[src/rtl/lsu_dmem_ctrl.sv]
// Load/store unit driving a word-only DMEM port: sub-word load extraction and SB/SH read-modify-write.
// Optional LSU_RANGE_CHECK_EN: addresses at or beyond DMEM_WORDS*4 complete with resp_err and no memory access.
module lsu_dmem_ctrl #(
    parameter int unsigned DMEM_WORDS = 256
) (
    input  logic        clk,
    input  logic        rst,
    input  logic        req_valid,
    output logic        req_ready,
    input  logic        req_we,
    input  logic [2:0]  req_funct3,
    input  logic [31:0] req_addr,
    input  logic [31:0] req_wdata,
    output logic        resp_valid,
    output logic [31:0] resp_rdata,
    output logic        resp_err,
    output logic        mem_read,
    output logic        mem_write,
    output logic [31:0] mem_addr,
    output logic [31:0] mem_wdata,
    input  logic [31:0] mem_rdata
);

    localparam logic [2:0] S_IDLE   = 3'd0;
    localparam logic [2:0] S_LOAD   = 3'd1;
    localparam logic [2:0] S_WRITE  = 3'd2;
    localparam logic [2:0] S_RMW_RD = 3'd3;
    localparam logic [2:0] S_RMW_WR = 3'd4;
    localparam logic [2:0] S_RESP   = 3'd5;

    localparam logic [2:0] F3_B  = 3'b000;
    localparam logic [2:0] F3_H  = 3'b001;
    localparam logic [2:0] F3_W  = 3'b010;
    localparam logic [2:0] F3_BU = 3'b100;
    localparam logic [2:0] F3_HU = 3'b101;

`ifdef LSU_RANGE_CHECK_EN
    localparam logic LP_RANGE_EN = 1'b1;
`else
    localparam logic LP_RANGE_EN = 1'b0;
`endif
    localparam logic [32:0] LP_LIMIT = 33'(DMEM_WORDS) * 33'd4;

    logic [2:0]  r_state;
    logic [2:0]  r_funct3;
    logic [31:0] r_addr;
    logic [31:0] r_wdata;
    logic [31:0] r_word;
    logic [31:0] r_rdata;
    logic        r_err;

    logic        w_illegal;
    logic        w_out_of_range;
    logic        w_err;
    logic [7:0]  w_byte;
    logic [15:0] w_half;
    logic [31:0] w_load_data;
    logic [31:0] w_merge_word;
    logic        w_access;

    // Legality is judged on the live request inputs at the accept edge.
    always_comb begin
        w_illegal = 1'b0;
        case (req_funct3)
            F3_B, F3_BU: w_illegal = req_we && req_funct3[2];
            F3_H, F3_HU: w_illegal = (req_we && req_funct3[2]) || req_addr[0];
            F3_W:        w_illegal = (req_addr[1:0] != 2'b00);
            default:     w_illegal = 1'b1;
        endcase
    end

    assign w_out_of_range = LP_RANGE_EN && ({1'b0, req_addr} >= LP_LIMIT);
    assign w_err          = w_illegal || w_out_of_range;

    always_comb begin
        w_byte = mem_rdata[7:0];
        case (r_addr[1:0])
            2'd0: w_byte = mem_rdata[7:0];
            2'd1: w_byte = mem_rdata[15:8];
            2'd2: w_byte = mem_rdata[23:16];
            2'd3: w_byte = mem_rdata[31:24];
            default: w_byte = mem_rdata[7:0];
        endcase
        w_half = r_addr[1] ? mem_rdata[31:16] : mem_rdata[15:0];
    end

    always_comb begin
        w_load_data = mem_rdata;
        case (r_funct3)
            F3_B:    w_load_data = {{24{w_byte[7]}}, w_byte};
            F3_H:    w_load_data = {{16{w_half[15]}}, w_half};
            F3_BU:   w_load_data = {24'd0, w_byte};
            F3_HU:   w_load_data = {16'd0, w_half};
            default: w_load_data = mem_rdata;
        endcase
    end

    // funct3[0] separates SH from SB; both reach RMW only after passing legality.
    always_comb begin
        w_merge_word = r_word;
        if (r_funct3[0]) begin
            if (r_addr[1]) begin
                w_merge_word[31:16] = r_wdata[15:0];
            end else begin
                w_merge_word[15:0] = r_wdata[15:0];
            end
        end else begin
            case (r_addr[1:0])
                2'd0: w_merge_word[7:0]   = r_wdata[7:0];
                2'd1: w_merge_word[15:8]  = r_wdata[7:0];
                2'd2: w_merge_word[23:16] = r_wdata[7:0];
                2'd3: w_merge_word[31:24] = r_wdata[7:0];
                default: w_merge_word = r_word;
            endcase
        end
    end

    always_ff @(posedge clk or posedge rst) begin
        if (rst) begin
            r_state  <= S_IDLE;
            r_funct3 <= '0;
            r_addr   <= '0;
            r_wdata  <= '0;
            r_word   <= '0;
            r_rdata  <= '0;
            r_err    <= 1'b0;
        end else begin
            case (r_state)
                S_IDLE: begin
                    if (req_valid) begin
                        r_funct3 <= req_funct3;
                        r_addr   <= req_addr;
                        r_wdata  <= req_wdata;
                        if (w_err) begin
                            r_err   <= 1'b1;
                            r_rdata <= '0;
                            r_state <= S_RESP;
                        end else if (!req_we) begin
                            r_state <= S_LOAD;
                        end else if (req_funct3 == F3_W) begin
                            r_state <= S_WRITE;
                        end else begin
                            r_state <= S_RMW_RD;
                        end
                    end
                end
                S_LOAD: begin
                    r_rdata <= w_load_data;
                    r_err   <= 1'b0;
                    r_state <= S_RESP;
                end
                S_WRITE: begin
                    r_rdata <= '0;
                    r_err   <= 1'b0;
                    r_state <= S_RESP;
                end
                S_RMW_RD: begin
                    r_word  <= mem_rdata;
                    r_state <= S_RMW_WR;
                end
                S_RMW_WR: begin
                    r_rdata <= '0;
                    r_err   <= 1'b0;
                    r_state <= S_RESP;
                end
                S_RESP: begin
                    r_state <= S_IDLE;
                end
                default: begin
                    r_state <= S_IDLE;
                end
            endcase
        end
    end

    // Memory strobes decode straight from state so an async reset drops them at once.
    assign req_ready  = (r_state == S_IDLE);
    assign resp_valid = (r_state == S_RESP);
    assign resp_rdata = r_rdata;
    assign resp_err   = r_err;
    assign mem_read   = (r_state == S_LOAD)  || (r_state == S_RMW_RD);
    assign mem_write  = (r_state == S_WRITE) || (r_state == S_RMW_WR);
    assign w_access   = mem_read || mem_write;
    assign mem_addr   = w_access ? {r_addr[31:2], 2'b00} : '0;

    always_comb begin
        mem_wdata = '0;
        if (r_state == S_WRITE) begin
            mem_wdata = r_wdata;
        end else if (r_state == S_RMW_WR) begin
            mem_wdata = w_merge_word;
        end
    end

endmodule

[config.mk]
export PLATFORM = ihp-sg13g2
export DESIGN_NAME = lsu_dmem_ctrl
export DESIGN_NICKNAME = d
export VERILOG_FILES = /design/src/rtl/lsu_dmem_ctrl.sv
export SDC_FILE = /design/constraint.sdc
export NUM_CORES = 1
export LEC_CHECK = 0
export ABC_CLOCK_PERIOD_IN_PS = 4130
export BUFFER_PORTS_ARGS = -buffer_cell sg13g2_buf_2
export CAP_MARGIN = 20
export CORE_ASPECT_RATIO = 2
export CORE_MARGIN = 30
export CORE_UTILIZATION = 40
export DETAILED_ROUTE_END_ITERATION = 10
export MAX_ROUTING_LAYER = Metal4
export PLACE_DENSITY = 0.71
export SLEW_MARGIN = 20
export SYNTH_ARGS = -nofsm -noshare
export SYNTH_HDL_FRONTEND = slang
export SYNTH_SLANG_ARGS = --single-unit
export TNS_END_PERCENT = 5
[constraint.sdc]
create_clock -name clk -period 4.13 [get_ports clk]
set_input_delay 0.826 -clock clk [delete_from_list [all_inputs] [get_ports clk]]
set_output_delay 0.826 -clock clk [all_outputs]
set_load 0.02 [all_outputs]
==> results.sh <==
export IMPL_run_status="complete, but fails checks"
export IMPL_failed_checks="max-fanout violations"
export IMPL_arrival_ns=1.74
export IMPL_crit_type="register to primary output"
export IMPL_netlist_instances=748
export IMPL_hp_start="r_word[1]$_DFFE_PP0P_"
export IMPL_routedWlPerCell_um=34.78
export IMPL_die_width_um=191.4
export IMPL_synth_avg_cell_area_um2=18.45
export IMPL_dpl_cell_count=982
export IMPL_path_cells="nor2b_1 -> nor2b_1 -> buf_1 -> a21o_1 -> a21o_1 -> buf_2"
export IMPL_fin_skew_ns=0.008515
export IMPL_cp_data_required_time_ns=3.30
export IMPL_clk_path_buf_depth=3
export IMPL_critPathTopFamily="simple AND/OR/NAND/NOR gates"
export IMPL_numCtsBuffers=49
export IMPL_drv_slew=0
export IMPL_start_kind="register"
export IMPL_final_cells=1038
export IMPL_coreArea_um2=34180
export IMPL_cap_viol_max_count=0
export IMPL_htreeDepth=5
export IMPL_io_buffers=201
export IMPL_pin_count=204
export IMPL_drv_fanout=1
export IMPL_ys_ff_latch=135
export IMPL_stdcell_area_um2=16780
export IMPL_seq_area_frac_synth_pct=47.91
export IMPL_end_kind="primary output"
export IMPL_core_rowCount=69
export IMPL_syn_area_um2=13800
export IMPL_postRouteWirelength_um=36110
export IMPL_syn2layout_area_growth_pct=21.54
export IMPL_root_buffer="buf_8"
export IMPL_gr_usage_all_layers_pct=10.67
export IMPL_slew_headroom_pct=83.69
export IMPL_r2r_start="r_state[0]$_DFFE_PP0P_"
export IMPL_max_slew_worst_pin_slew_ns=0.4088
export IMPL_cp_num_buf_inv=2
export IMPL_initial_core_util_pct=40.39
export IMPL_synthTopCellsByArea="dfrbpq_1 48%, mux2_1 12%, o21ai_1 5.1%, a21o_1 4.6%, a221oi_1 4.0%"
export IMPL_postCtsSetupBuffers=0
export IMPL_post_dp_cell_area_um2=15240
export IMPL_slowest_delay_ns=0.25
export IMPL_setup_viol=0
export IMPL_drc=0
export IMPL_cts_repair_resized=0
export IMPL_vias=6461
export IMPL_rsz0062_at_grt="no"
export IMPL_grt_pass1_vias=6706
export IMPL_yosysWarnings=1
export IMPL_gp_congestion=0.6423
export IMPL_diodes=0
export IMPL_leakagePower_nw=1196
export IMPL_clock_sinks=135
export IMPL_ys_flop_type="dfrbpq_1"
export IMPL_power_density_nw_per_um2=401.2
export IMPL_fp_dieH_um=322.7
export IMPL_grt_max_degree=17
export IMPL_grt_pass1_wl_um=51440
export IMPL_ir_drop_v=0.004238
export IMPL_drive_gt1_share_pct=24.95
export IMPL_period_needed_ns=2.563
export IMPL_synth_top_cell_area_share_pct=47.91
export IMPL_antenna_left=0
export IMPL_synth_area_leader_cell="dfrbpq_1"
export IMPL_finalCritPeriodShare_pct=62.06
export IMPL_fmax_ghz=0.3901
export IMPL_drt_iter0_drc=423
export IMPL_clock_latency_ns=0.37
export IMPL_overflow=0
export IMPL_hp_class="register to register"
export IMPL_tritoncts="done"
export IMPL_cp_slowest_cell="nor2b_1"
export IMPL_first_pass_iters=4
export IMPL_n_tap_cell=0
export IMPL_worstSetupStartpoint="r_state[1]$_DFFE_PP0P_"
export IMPL_cts_hold_fix_buffers=0
export IMPL_nets=1136
export IMPL_dieArea_um2=61750
export IMPL_antenna_found_initial=0
export IMPL_finalHoldViolCount=0
export IMPL_cts_clk_slew_worst_paths_ns=0.02
export IMPL_dpl_hpwl_um=30000
export IMPL_yosysUniqueCellTypes=35
export IMPL_fin_tns_setup_ns=0
export IMPL_fin_hold_ws_ns=0.2849
export IMPL_worst_path_max_fanout=8
export IMPL_via_per_inst=6.224
## layer usage
| metal | wire length [um] | global-route usage [%] |
|---|---|---|
| Metal5 | 0 | - |
| Metal4 | 1560 | 0.5544 |
| Metal3 | 15370 | 11.49 |
| Metal2 | 19180 | 19.72 |
## cell usage in the layout, fill, tap and decap left out, types with 2 or more instances in the layout
cell and instances:
a21o_1 50, a21oi_1 23, a221oi_1 38, a22oi_1 2
and2_1 33, and3_1 9, buf_1 107, buf_16 16
buf_2 201, buf_8 33, dfrbpq_1 135, inv_1 64
mux2_1 92, mux4_1 2, nand2_1 52, nand2_2 2
nand2b_1 17, nand3_1 22, nand3b_1 18, nand4_1 7
nor2_1 4, nor2_2 4, nor2b_1 12, nor3_1 7
o21ai_1 77, or2_1 2, tielo 2
## area by class of cell
class | instances | area, um2
clock buffer | 49 | 1504
fill | 2023 | 17400
sequential | 135 | 6613
tie | 2 | 14.52
clock inverter | 7 | 38.10
timing repair buffer | 308 | 2600
multi-input combinational | 480 | 5697
inverter | 57 | 310.3
## registers in the layout (all words and copies together), names as in the netlist
signal / flops
r_addr: 32
r_funct3: 3
r_state: 3
r_wdata: 32
r_word: 32
resp_err: 1
resp_rdata: 32
## worst paths after layout
check | depth (start not counted) | slack [ns] | to
setup / recovery | 6 | 1.57 | mem_wdata[8]
setup reg to reg | 7 | 2.27 | r_wdata[17]$_DFFE_PP0P_
max in group asynchronous | 6 | 2.33 | r_addr[2]$_DFFE_PP0P_
hold / removal | 2 | 0.28 | r_word[1]$_DFFE_PP0P_
hold reg to reg | 2 | 0.28 | r_word[1]$_DFFE_PP0P_
min in group asynchronous | 2 | 0.83 | resp_rdata[23]$_DFFE_PP0P_
## cells in the mapped netlist (12+ instances only)
library cell,number
a21oi_1,23
a21o_1,50
nand3b_1,18
and2_1,33
nand2b_1,17
a221oi_1,38
o21ai_1,77
buf_1,16
buf_2,25
nand3_1,22
nand2_1,52
buf_8,17
dfrbpq_1,135
nor2b_1,12
inv_1,57
mux2_1,92
## stage by stage
step / setup slack (ns) / power [mW] / utilization, %
floorplan: 0.7903 / 4.528 / -
global placement: 1.878 / 5.100 / 44.58
detailed placement: 1.848 / 5.123 / 44.58
CTS: 1.514 / 6.781 / 49.09
global route: 1.399 / 7.075 / 49.09
finish: 1.567 / 6.732 / 49.09
## cells by family (layout without fill, tap and decap cells)
logic type	Yosys count	after routing	share of synthesized area, %
flops	135	135	47.91
other cells	1	2	0.05258
buf+inv	132	421	10.77
compound gates	191	191	15.43
simple gates	194	194	13.09
xor+xnor	1	1	0.1052
mux	94	94	12.64
## tightest hold or removal path, stage by stage, from the launching register on
cell and delay (ns):
dfrbpq_1 0.17, nand2_1 0.04, o21ai_1 0.04
## report_power, final
part / internal (mW) / switching [mW] / total [mW]
logic: 1.02 / 1.30 / 2.31
registers: 2.55 / 0.239 / 2.79
clock network: 1.15 / 0.475 / 1.63
No activity file was read; power rests on OpenSTA's default activity.
